### src/rtl/arbitro_paralelo_serial_if.sv
// Bus between the byte sources, the lane arbiter and the paralelo_serial serializer.
// master = arbiter side, slave = sources/serializer side.
interface arbitro_paralelo_serial_if #(
  parameter int NUM_REQ = 4,
  parameter int DATA_W  = 8
);
  localparam int GID_W = (NUM_REQ > 1) ? $clog2(NUM_REQ) : 1;

  logic [NUM_REQ-1:0]        req;
  logic [NUM_REQ*DATA_W-1:0] data_req;
  logic [NUM_REQ-1:0]        pop;
  logic [DATA_W-1:0]         data_ps;
  logic                      valid_ps;
  logic [GID_W-1:0]          grant_id;
  logic                      sync_done;
  logic                      busy;

  modport master (
    input  req, data_req,
    output pop, data_ps, valid_ps, grant_id, sync_done, busy
  );

  modport slave (
    output req, data_req,
    input  pop, data_ps, valid_ps, grant_id, sync_done, busy
  );
endinterface

### src/rtl/arbitro_paralelo_serial.sv
// Round-robin burst arbiter feeding the single paralelo_serial lane from NUM_REQ byte sources.
// Define ARB_STRICT_PRIO_EN for lowest-index-first selection instead of round-robin.
//
// state    | meaning
// ST_SYNC  | post-reset idle window, serializer sends idle/COM symbols
// ST_IDLE  | dead cycle between grants (becomes a COM delimiter), selects next owner
// ST_GRANT | owner pops up to MAX_BURST bytes while its req stays high
module arbitro_paralelo_serial #(
  parameter int NUM_REQ     = 4,
  parameter int DATA_W      = 8,
  parameter int SYNC_CYCLES = 4,
  parameter int MAX_BURST   = 4
) (
  input  logic                      clk_4f,
  input  logic                      reset_L,
  arbitro_paralelo_serial_if.master bus
);
  localparam int GID_W = (NUM_REQ > 1) ? $clog2(NUM_REQ) : 1;
  localparam int SC_W  = (SYNC_CYCLES > 1) ? $clog2(SYNC_CYCLES) : 1;
  localparam int BC_W  = (MAX_BURST > 1) ? $clog2(MAX_BURST) : 1;

  typedef enum logic [1:0] {ST_SYNC, ST_IDLE, ST_GRANT} state_t;

  state_t              r_state;
  state_t              w_state_nxt;
  logic [SC_W-1:0]     r_sync_cnt;
  logic [GID_W-1:0]    r_owner;
  logic [BC_W-1:0]     r_burst_cnt;
  logic [DATA_W-1:0]   r_data_ps;
  logic                r_valid_ps;
  logic                r_sync_done;
  logic                w_found;
  logic [GID_W-1:0]    w_sel;
  logic [NUM_REQ-1:0]  w_pop;
  logic                w_take;
  logic                w_exit;
  logic [DATA_W-1:0]   w_byte;

`ifdef ARB_STRICT_PRIO_EN
  always_comb begin : p_select
    w_found = 1'b0;
    w_sel   = '0;
    for (int i = NUM_REQ - 1; i >= 0; i--) begin
      if (bus.req[i]) begin
        w_found = 1'b1;
        w_sel   = GID_W'(i);
      end
    end
  end
`else
  logic [GID_W-1:0] r_ptr;

  // First requester at or after r_ptr, wrapping at NUM_REQ.
  always_comb begin : p_select
    w_found = 1'b0;
    w_sel   = '0;
    for (int k = 0; k < NUM_REQ; k++) begin
      if (!w_found && bus.req[(int'(r_ptr) + k) % NUM_REQ]) begin
        w_found = 1'b1;
        w_sel   = GID_W'((int'(r_ptr) + k) % NUM_REQ);
      end
    end
  end

  always_ff @(posedge clk_4f or negedge reset_L) begin
    if (!reset_L) begin
      r_ptr <= '0;
    end else if (w_exit) begin
      r_ptr <= (r_owner == GID_W'(NUM_REQ - 1)) ? '0 : r_owner + 1'b1;
    end
  end
`endif

  assign w_byte = bus.data_req[int'(r_owner)*DATA_W +: DATA_W];

  always_comb begin : p_fsm
    w_state_nxt = r_state;
    w_pop       = '0;
    w_take      = 1'b0;
    w_exit      = 1'b0;
    unique case (r_state)
      ST_SYNC: begin
        if (r_sync_cnt == SC_W'(SYNC_CYCLES - 1)) w_state_nxt = ST_IDLE;
      end
      ST_IDLE: begin
        if (w_found) w_state_nxt = ST_GRANT;
      end
      ST_GRANT: begin
        if (bus.req[r_owner]) begin
          w_take         = 1'b1;
          w_pop[r_owner] = 1'b1;
          if (r_burst_cnt == BC_W'(MAX_BURST - 1)) w_exit = 1'b1;
        end else begin
          w_exit = 1'b1;
        end
        if (w_exit) w_state_nxt = ST_IDLE;
      end
      default: w_state_nxt = ST_SYNC;
    endcase
  end

  always_ff @(posedge clk_4f or negedge reset_L) begin
    if (!reset_L) r_state <= ST_SYNC;
    else          r_state <= w_state_nxt;
  end

  always_ff @(posedge clk_4f or negedge reset_L) begin
    if (!reset_L) begin
      r_sync_cnt  <= '0;
      r_owner     <= '0;
      r_burst_cnt <= '0;
      r_data_ps   <= '0;
      r_valid_ps  <= 1'b0;
      r_sync_done <= 1'b0;
    end else begin
      r_valid_ps <= w_take;
      if (w_take) r_data_ps <= w_byte;
      unique case (r_state)
        ST_SYNC: begin
          if (r_sync_cnt == SC_W'(SYNC_CYCLES - 1)) r_sync_done <= 1'b1;
          else                                      r_sync_cnt  <= r_sync_cnt + 1'b1;
        end
        ST_IDLE: begin
          if (w_found) begin
            r_owner     <= w_sel;
            r_burst_cnt <= '0;
          end
        end
        ST_GRANT: begin
          if (w_exit)      r_burst_cnt <= '0;
          else if (w_take) r_burst_cnt <= r_burst_cnt + 1'b1;
        end
        default: ;
      endcase
    end
  end

  assign bus.pop       = w_pop;
  assign bus.data_ps   = r_data_ps;
  assign bus.valid_ps  = r_valid_ps;
  assign bus.grant_id  = r_owner;
  assign bus.sync_done = r_sync_done;
  assign bus.busy      = (r_state == ST_GRANT);
endmodule
### src/flat_wrapper.sv
// flat-port wrapper written by rule: the top's interface ports become plain ports
module arbitro_paralelo_serial_flat 
#(
  parameter int NUM_REQ     = 4,
  parameter int DATA_W      = 8,
  parameter int SYNC_CYCLES = 4,
  parameter int MAX_BURST   = 4
)
  (clk_4f, reset_L, bus_req, bus_data_req, bus_pop, bus_data_ps, bus_valid_ps, bus_grant_id, bus_sync_done, bus_busy);
  arbitro_paralelo_serial_if #(.NUM_REQ(NUM_REQ), .DATA_W(DATA_W)) bus_i ();
  input  logic clk_4f;
  input  logic reset_L;
  input wire logic [$bits(bus_i.req)-1:0] bus_req;
  input wire logic [$bits(bus_i.data_req)-1:0] bus_data_req;
  output wire logic [$bits(bus_i.pop)-1:0] bus_pop;
  output wire logic [$bits(bus_i.data_ps)-1:0] bus_data_ps;
  output wire logic [$bits(bus_i.valid_ps)-1:0] bus_valid_ps;
  output wire logic [$bits(bus_i.grant_id)-1:0] bus_grant_id;
  output wire logic [$bits(bus_i.sync_done)-1:0] bus_sync_done;
  output wire logic [$bits(bus_i.busy)-1:0] bus_busy;
  assign bus_i.req = bus_req;
  assign bus_i.data_req = bus_data_req;
  assign bus_pop = bus_i.pop;
  assign bus_data_ps = bus_i.data_ps;
  assign bus_valid_ps = bus_i.valid_ps;
  assign bus_grant_id = bus_i.grant_id;
  assign bus_sync_done = bus_i.sync_done;
  assign bus_busy = bus_i.busy;
  arbitro_paralelo_serial #(.NUM_REQ(NUM_REQ), .DATA_W(DATA_W), .SYNC_CYCLES(SYNC_CYCLES), .MAX_BURST(MAX_BURST)) u_core (.clk_4f(clk_4f), .reset_L(reset_L), .bus(bus_i));
endmodule
### config.mk
export PLATFORM = ihp-sg13g2
export DESIGN_NAME = arbitro_paralelo_serial_flat
export DESIGN_NICKNAME = d
export VERILOG_FILES = /design/src/rtl/arbitro_paralelo_serial_if.sv /design/src/rtl/arbitro_paralelo_serial.sv /design/src/flat_wrapper.sv
export SDC_FILE = /design/constraint.sdc
export NUM_CORES = 1
export LEC_CHECK = 0
export ABC_AREA = 1
export BUFFER_PORTS_ARGS = -buffer_cell sg13g2_buf_2
export CORE_MARGIN = 20
export CORE_UTILIZATION = 50
export DETAILED_ROUTE_END_ITERATION = 8
export PLACE_DENSITY_LB_ADDON = 0.2
export SYNTH_ARGS = -nofsm -noshare
export SYNTH_HDL_FRONTEND = slang
export SYNTH_SLANG_ARGS = --single-unit
### constraint.sdc
create_clock -name clk_4f -period 1.15 [get_ports clk_4f]
set_clock_uncertainty 0.05 [all_clocks]
set_input_delay 0.115 -clock clk_4f [delete_from_list [all_inputs] [get_ports clk_4f]]
set_output_delay 0.115 -clock clk_4f [all_outputs]
set_load 0.02 [all_outputs]
==> metrics.cfg, run 1 <==
[synthesis]
synth_ff_type=dfrbpq_1
yosys_warnings=1
synthSimpleGateAreaFrac_pct=33.43
synthXorXnorAreaFrac_pct=1.304
syn_area_per_cell_um2=13.83
syn-cell-area_um2=2226
ys_types=23
syn_nets=199
yosysSeqAreaShare_pct=44.02
ys_ff_latch=20
synth_comb_area_leader=simple AND/OR/NAND/NOR gates
synth_mux_area_share_pct=0
synth_cells=161
synth-compound-area-share_pct=14.48

[die]
n_tap_cell=0
io_pins=55
dieArea_um2=11390
core_um2=4006
rows=16
start_util_pct=55.57
die_h_um=106.7
fp.dieW_um=106.7

[cells_and_area]
syn2layout_area_growth_pct=31.70
final_common_cell=buf_2
antenna-diode-count=0
multiInputGateArea_um2=1118
n_fill_cell=192
fin_area_um2=2932
final_cell_mix=buf_2, nand2_1, a22oi_1, dfrbpq_1, buf_1
drive_above_1_share_pct=36.17
regArea_um2=985.2
fin_cells=235
final_nets=275

[placed_design]
dp_hpwl_um=4688
gp_congestion=0.4891
dp_cells=225
numPortBuffers=54
place_area_um2=2765

[sta]
setup_tns_ns=-0.1333
rsz0062_at_grt=true
timing.hold.ws_ns=0.1054
fanout_violations=0
fin_crit_ns=1.202
setup_viol=4
slew_viol_final=0
timing.fmax_mhz=832.0
finalHoldViolations=0
finalWorstSetupSlack_ns=-0.05195
worst_pin_slew_ns=0.2161
finalCritPeriodShare_pct=104.5
relSlewSlack_pct=91.38

[routing]
dr.pass1.iters=4
wl_per_cell_um=24.00
drc=0
drtIter0Drc=72
ant_nets=0
routed-via-count=1318
vias_per_cell=5.609
drt_wl_total_um=5640

[global_route]
grt_first_pass_wirelength_um=8107
antenna_found_initial=0
grt_start_max_net_pins=9
track_usage_pct=6.797
gr-total-overflow=0
grt_pass1_vias=1271

[clock_network]
clkSinkCount=20
cts_buffers=5
clk_pin_slew_ns=0.06
cts_max_path_buffers=2
h-tree-depth=2
ctsRootBufferMaster=buf_2
clock_latency_ns=0.20
cts_tree=built

[outcome]
status=finished, violations left
failed_checks=negative setup slack

[setup_path]
crit_type=reg2out
path_max_fanout=5
cp_data_arrival_time_ns=1.04
crit_required_ns=0.99
critPathLaunchType=flip-flop
cp-end-kind=output port

[power]
leakage_nw=87.70
power.density_nw_per_um2=1093
ir_drop_mv=15.93

[min_path]
hp-class=in2async

[flow_run]
max-cap-violations=0

cell families (layout without fill, tap and decap cells):
group / after synthesis / count (layout)
AOI/OAI and AO/OA: 31 / 31
DFF: 20 / 20
buffers and inverters: 18 / 92
xor gates and xnor gates: 2 / 2
and+or+nand+nor: 90 / 90
worst paths after layout:
path	from	endpoint	slack, ns	cells after the start
max	u_core.bus.grant_id[1]	bus_pop[1]	-0.05	9
min	reset_L	u_core.r_state[1]	0.11	1
max reg2reg	u_core.bus.grant_id[1]	u_core.bus.data_ps[1]	0.02	10
min reg2reg	u_core.bus.data_ps[2]	u_core.bus.data_ps[2]	0.25	2
max in group asynchronous	reset_L	u_core.r_burst_cnt[1]	0.65	2
min in group clk_4f	bus_data_req[29]	u_core.bus.data_ps[5]	0.17	4
sequential cells by signal (all words and copies together) (netlist names):
register,flops
u_core.bus.data_ps,8
u_core.bus.valid_ps,1
u_core.r_burst_cnt,2
u_core.r_state,2
u_core.r_ptr,2
u_core.bus.sync_done,1
u_core.r_sync_cnt,2
u_core.bus.grant_id,2
synth_stat cells, types with 2 or more instances:
cell type	n	share of area [%]
nand2_1	42	14
dfrbpq_1	20	44
a22oi_1	18	8.8
inv_1	11	2.7
nor2_1	10	3.3
o21ai_1	10	4.1
and2_1	9	3.7
nand2_2	6	2.9
nor2b_1	6	2.4
nand2b_1	5	2.0
nand3_1	4	1.6
nor2_2	4	2.0
buf_4	2	1.3
inv_4	2	0.98
nand4_1	2	0.98
nor3_1	2	0.82
xnor2_1	2	1.3
layout make-up:
cell class              count  area share (%)
clock buffers               5           1.547
multi-input cells         123           38.12
repair buffers             73           23.58
flip-flops and latches     20           33.60
inverters                  14           3.156
layer usage:
metal,vias up,GRT usage (%),wire length (um)
Metal1,696,-,-
Metal2,592,19.72,3453
Metal3,30,8.882,2057
Metal4,0,0,129
Metal5,-,0,0
critical path, cell delays in order (launching register included):
cell,delay [ns]
dfrbpq_2,0.23
inv_4,0.04
nand2_2,0.08
inv_4,0.04
a22oi_1,0.07
nand2_2,0.06
nand2_2,0.07
buf_8,0.09
nor2_2,0.06
buf_2,0.11
report_power, final:
group	switching [W]	total [W]	internal, W
clock	0.000152	0.000238	0.0000868
combinational	0.000867	0.00154	0.000672
sequential	0.000136	0.00143	0.00129
total	0.00116	0.00321	0.00205
metrics by stage:
stage                     power, W  util, %  worst slack (ns)
after floorplan           0.002439        -           0.09273
after global placement    0.002794    69.02            0.1194
after detailed placement  0.002849    69.02           0.02688
after CTS                 0.003127    71.42          -0.02137
after global routing      0.003409    73.19           -0.1259
final                     0.003206    73.19          -0.05195
timing repair:
item | CTS | global route
pin swaps | 2 | 2
endpoints found under the setup margin | 4 | 9
gates cloned | 0 | 0
setup buffers | 3 | 2
resized for setup | 6 | 9
hold buffers | 0 | 0
Note: power is estimated with default switching activity, not from simulation.
==> run 2: changes to the inputs <==
Settings changed: CAP_MARGIN set to 20, TNS_END_PERCENT set to 1.
==> run 2 against run 1 <==
  * The run still ends with negative setup slack unresolved
  * Global-route usage is the same
  * Combinational power hardly changed
  * Via count fell by 0.83%
  * Core utilization shrank 0.50 points
  * Die area stayed put
  * Sequential power about the same
  * Maximum frequency hardly changed
  * Power shrank 0.60%
  * Hold slack worse by 0.0052 ns
  * Clock power about the same
  * First-iteration DRC count is 28% lower
  * Non-clock buffer count is 1 lower
  * Largest cell class unchanged
  * Highest routed layer unchanged
==> metrics.cfg, run 2 (same netlist as run 1, synthesis figures left out) <==
[outcome]
status=finished, violations left
failed_checks=negative setup slack

[placed_design]
gp_congestion=0.4891  ; unchanged
numPortBuffers=54  ; unchanged
dp_cells=225  ; unchanged
dp_hpwl_um=4688  ; unchanged
place_area_um2=2765  ; unchanged

[routing]
ant_nets=0  ; unchanged
vias_per_cell=5.585  ; -0.41%
drt_wl_total_um=5631  ; -0.16%
routed-via-count=1307  ; -0.83%
drc=0  ; unchanged
wl_per_cell_um=24.06  ; +0.27%
dr.pass1.iters=4  ; unchanged
drtIter0Drc=52  ; -28%

[global_route]
track_usage_pct=6.797  ; unchanged
grt_first_pass_wirelength_um=8107  ; unchanged
grt_start_max_net_pins=9  ; unchanged
gr-total-overflow=0  ; unchanged
antenna_found_initial=0  ; unchanged
grt_pass1_vias=1271  ; unchanged

[setup_path]
cp-endpoint=bus_pop[1]
cp_data_arrival_time_ns=1.04  ; about the same
critPathLaunchType=flip-flop
path_max_fanout=5  ; unchanged
r2r_end=u_core.bus.data_ps[7]
r2r_start=u_core.bus.grant_id[1]
cp-end-kind=output port
r2r_cells=10  ; unchanged
crit_type=reg2out
cp-startpoint=u_core.bus.grant_id[1]
reg2reg_slack_ns=0.05  ; +0.03 ns
crit_required_ns=0.99  ; about the same

[sta]
rsz0062_at_grt=true
finalWorstSetupSlack_ns=-0.05277  ; -0.0008205 ns
timing.fmax_mhz=831.4  ; about the same
setup_viol=4  ; unchanged
slew_viol_final=0  ; unchanged
fin_crit_ns=1.203  ; +0.0008205 ns
finalCritPeriodShare_pct=104.6  ; about the same
finalHoldViolations=0  ; unchanged
fanout_violations=0  ; unchanged
worst_pin_slew_ns=0.2176  ; +0.001576 ns
relSlewSlack_pct=91.32  ; about the same

[cells_and_area]
fin_cells=234  ; -0.43%
final_cell_mix=buf_2, nand2_1, a22oi_1, dfrbpq_1, buf_1
syn2layout_area_growth_pct=30.81
final_common_cell=buf_2
final_nets=274  ; -0.36%
fin_util_pct=72.69  ; -0.50 points
fin_area_um2=2912  ; -0.68%
drive_above_1_share_pct=36.75  ; +0.58 points
n_fill_cell=192  ; unchanged
antenna-diode-count=0  ; unchanged
largest_register_ffs=8  ; unchanged

[flow_run]
max-cap-violations=0  ; unchanged

[die]
core_um2=4006  ; unchanged
io_pins=55  ; unchanged
start_util_pct=55.57  ; unchanged
fp.dieW_um=106.7  ; unchanged
rows=16  ; unchanged
die_h_um=106.7  ; unchanged
dieArea_um2=11390  ; unchanged
n_tap_cell=0  ; unchanged

[power]
leakage_nw=88.78  ; +1.2%
power.density_nw_per_um2=1094  ; about the same
ir_drop_mv=14.74  ; -7.5%
finalPower_w=0.003187  ; -0.60%

[clock_network]
cts_buffers=5  ; unchanged
clkSinkCount=20  ; unchanged
clk_pin_slew_ns=0.06  ; about the same
cts_tree=built
cts_max_path_buffers=2  ; unchanged
postCtsHoldBufs=0  ; unchanged
ctsRootBufferMaster=buf_2
h-tree-depth=2  ; unchanged
clock_latency_ns=0.20  ; about the same

[min_path]
hp-class=in2async

## run 2: cell count changes in the layout (fill, tap and decap cells not counted)
cell | before | now
buf_8 | 4 | 3
buf_1 | 16 | 14
buf_2 | 58 | 60
## run 2: repair_timing
action / 4_1_cts / 5_1_grt
gates resized for setup: 6 / 9
gates cloned: 0 / 0
endpoints found under the setup margin: 4 / 9
pin swaps: 2 / 2
setup buffers: 3 / 1
## run 2: worst max-delay path: stages (launching register included)
cell,delay [ns]
dfrbpq_2,0.23
inv_4,0.04
nand2_2,0.08
inv_4,0.04
a22oi_1,0.07
nand2_2,0.06
nand2_2,0.07
buf_8,0.09
nor2_2,0.06
buf_2,0.11
## run 2: how the worst min path moves through the flow
stage                     depth (start not counted)                     to  slack (ns)
after floorplan                                   0  u_core.bus.data_ps[0]        0.16
after detailed placement                          2  u_core.bus.data_ps[5]        0.23
final                                             1      u_core.r_state[1]        0.10
after global routing                              1  u_core.bus.data_ps[2]        0.09
after CTS                                         1      u_core.r_state[1]         0.1
after global placement                            1   u_core.r_sync_cnt[1]        0.22
## run 2: power breakdown
| part | switching (W) | internal, W |
|---|---|---|
| clock | 0.000153 | 0.0000868 |
| sequential | 0.000137 | 0.00129 |
| combinational | 0.000861 | 0.000657 |
## run 2: metrics by stage
step,TNS [ns],setup WS (ns),hold slack (ns)
2_1_floorplan,0,0.09273,0.1620
3_3_place_gp,0,0.1194,0.2233
3_5_place_dp,0,0.02688,0.2322
4_1_cts,-0.06825,-0.02137,0.09605
5_1_grt,-0.4604,-0.1266,0.09067
6_report,-0.1365,-0.05277,0.1002
## run 2: per-layer routing
layer | global-route usage [%] | wire, um | vias to the layer above
Metal1 | - | - | 694
Metal2 | 19.72 | 3466 | 586
Metal3 | 8.882 | 2052 | 27
Metal4 | 0 | 112 | 0
Metal5 | 0 | 0 | -
## run 2: final cells by class
class	instances	area [um^2]	area share, %
flip-flops and latches	20	985.2	33.83
repair buffers	72	671.3	23.05
clock buffers	5	45.36	1.558
inverters	14	92.53	3.178
multi-input cells	123	1118	38.38
==> run 3: changes to the inputs <==
Settings changed: RECOVER_POWER set to 50.
==> run 3 against run 2 <==
  * The flow still finishes with violations (negative setup slack)
  * Design area decreased by 0.25%
  * Sequential cell count unchanged
  * Global-route usage unchanged
  * Non-clock buffer count unchanged
  * Maximum frequency about the same
  * Clock power about the same
  * Die area unchanged
  * Worst setup slack about the same
  * Wire length about the same
  * Core utilization decreased by 0.18 points
  * Power decreased by 0.23%
==> metrics.cfg, run 3 (same netlist as run 1, synthesis figures left out) <==
[sta]
finalCritPeriodShare_pct=104.6  ; about the same
fanout_violations=0  ; unchanged
finalWorstSetupSlack_ns=-0.05256  ; +0.0002088 ns
relSlewSlack_pct=91.28  ; about the same
timing.fmax_mhz=831.6  ; about the same
finalHoldViolations=0  ; unchanged
timing.hold.ws_ns=0.1606  ; +0.06038 ns
fin_crit_ns=1.203  ; -0.0002088 ns
rsz0062_at_grt=true
slew_viol_final=0  ; unchanged
worst_pin_slew_ns=0.2186  ; +0.0009453 ns
setup_viol=4  ; unchanged

[power]
leakage_nw=88.86  ; about the same
finalPower_w=0.003179  ; -0.23%
ir_drop_mv=14.75  ; about the same
power.density_nw_per_um2=1094  ; about the same

[flow_run]
max-cap-violations=0  ; unchanged

[routing]
dr.pass1.iters=4  ; unchanged
routed-via-count=1304  ; -0.23%
wl_metal2_um=3472  ; +0.17%
vias_per_cell=5.573  ; -0.23%
drc=0  ; unchanged
routed.top_layer=Metal4
wl_metal3_um=2050  ; about the same
wl_per_cell_um=24.08  ; about the same
drt_wl_total_um=5635  ; about the same
ant_nets=0  ; unchanged
drtIter0Drc=52  ; unchanged
wl_metal4_um=113  ; +0.89%

[setup_path]
cp-end-kind=output port
cp_data_arrival_time_ns=1.04  ; about the same
path_max_fanout=5  ; unchanged
crit_required_ns=0.99  ; about the same
critPathLaunchType=flip-flop
crit_type=reg2out

[cells_and_area]
final_nets=274  ; unchanged
regArea_um2=985.2  ; unchanged
multiInputGateArea_um2=1118  ; unchanged
final_cell_mix=buf_2, nand2_1, a22oi_1, buf_1, dfrbpq_1
largest_register_ffs=8  ; unchanged
drive_above_1_share_pct=35.04  ; -1.7 points
final_common_cell=buf_2
antenna-diode-count=0  ; unchanged
n_fill_cell=193  ; +0.52%
syn2layout_area_growth_pct=30.48

[outcome]
failed_checks=negative setup slack
status=finished, violations left

[placed_design]
gp_congestion=0.4891  ; unchanged
dp_hpwl_um=4688  ; unchanged
numPortBuffers=54  ; unchanged

[clock_network]
clk_pin_slew_ns=0.07  ; about the same
clock_latency_ns=0.20  ; about the same
h-tree-depth=2  ; unchanged
postCtsHoldBufs=0  ; unchanged
cts_max_path_buffers=2  ; unchanged
cts_buffers=5  ; unchanged
cts_tree=built
ctsRootBufferMaster=buf_2
clkSinkCount=20  ; unchanged

[die]
n_tap_cell=0  ; unchanged
io_pins=55  ; unchanged
fp.dieW_um=106.7  ; unchanged
rows=16  ; unchanged
core_um2=4006  ; unchanged
die_h_um=106.7  ; unchanged
dieArea_um2=11390  ; unchanged
start_util_pct=55.57  ; unchanged

[global_route]
gr-total-overflow=0  ; unchanged
antenna_found_initial=0  ; unchanged
grt_start_max_net_pins=9  ; unchanged
grt_first_pass_wirelength_um=8107  ; unchanged
grt_pass1_vias=1271  ; unchanged
track_usage_pct=6.797  ; unchanged

[min_path]
hp-class=in2reg

run 3: changes by cell type in the layout (fill, tap and decap cells not counted):
| cell | delta |
|---|---|
| buf_1 | +4 |
| buf_2 | -4 |
run 3: cell type report:
cell class              count  area share, %
multi-input cells         123          38.48
inverters                  14          3.186
clock buffers               5          1.562
repair buffers             72          22.86
flip-flops and latches     20          33.92
run 3: stage by stage:
step | std cells | instance area (um^2) | setup slack [ns] | util [%] | TNS, ns
floorplan | 161 | 2226 | 0.09273 | - | 0
global placement | 225 | 2765 | 0.1194 | 69.02 | 0
detailed placement | 225 | 2765 | 0.02688 | 69.02 | 0
CTS | 233 | 2861 | -0.02137 | 71.42 | -0.06825
global route | 234 | 2905 | -0.1266 | 72.51 | -0.4604
finish | 234 | 2905 | -0.05256 | 72.51 | -0.1357
run 3: where the power goes:
part           internal, W  switching (W)
Clock            0.0000868       0.000153
Sequential         0.00129       0.000137
Combinational     0.000650       0.000862
run 3: repair_timing:
action | in CTS | in global routing
setup endpoints to repair | 4 | 9
resized for setup | 6 | 9
setup buffers | 3 | 1
pin swaps | 2 | 2
run 3: worst max-delay path, cell delays in order, from the launching register on:
cell and delay (ns):
dfrbpq_2 0.23, inv_4 0.04, nand2_2 0.08, inv_4 0.04, a22oi_1 0.07, nand2_2 0.06, nand2_2 0.07, buf_8 0.09
nor2_2 0.06, buf_2 0.11
run 3: metal layers:
| layer | track usage (%) | vias to the layer above |
|---|---|---|
| Metal2 | 19.72 | 583 |
| Metal3 | 8.882 | 27 |
| Metal5 | 0 | - |
| Metal1 | - | 694 |
| Metal4 | 0 | 0 |
run 3: path summary, 6_finish.rpt:
path,start,endpoint,slack [ns],depth (start not counted)
worst max register to register,u_core.bus.grant_id[1],u_core.bus.data_ps[7],0.04,10
worst max-delay path,u_core.bus.grant_id[1],bus_pop[1],-0.05,9
worst min register to register,u_core.bus.data_ps[5],u_core.bus.data_ps[5],0.25,2
worst min-delay path,bus_data_req[29],u_core.bus.data_ps[5],0.16,4
min in group asynchronous,reset_L,u_core.r_state[1],0.18,1
max in group asynchronous,reset_L,u_core.r_burst_cnt[1],0.58,2
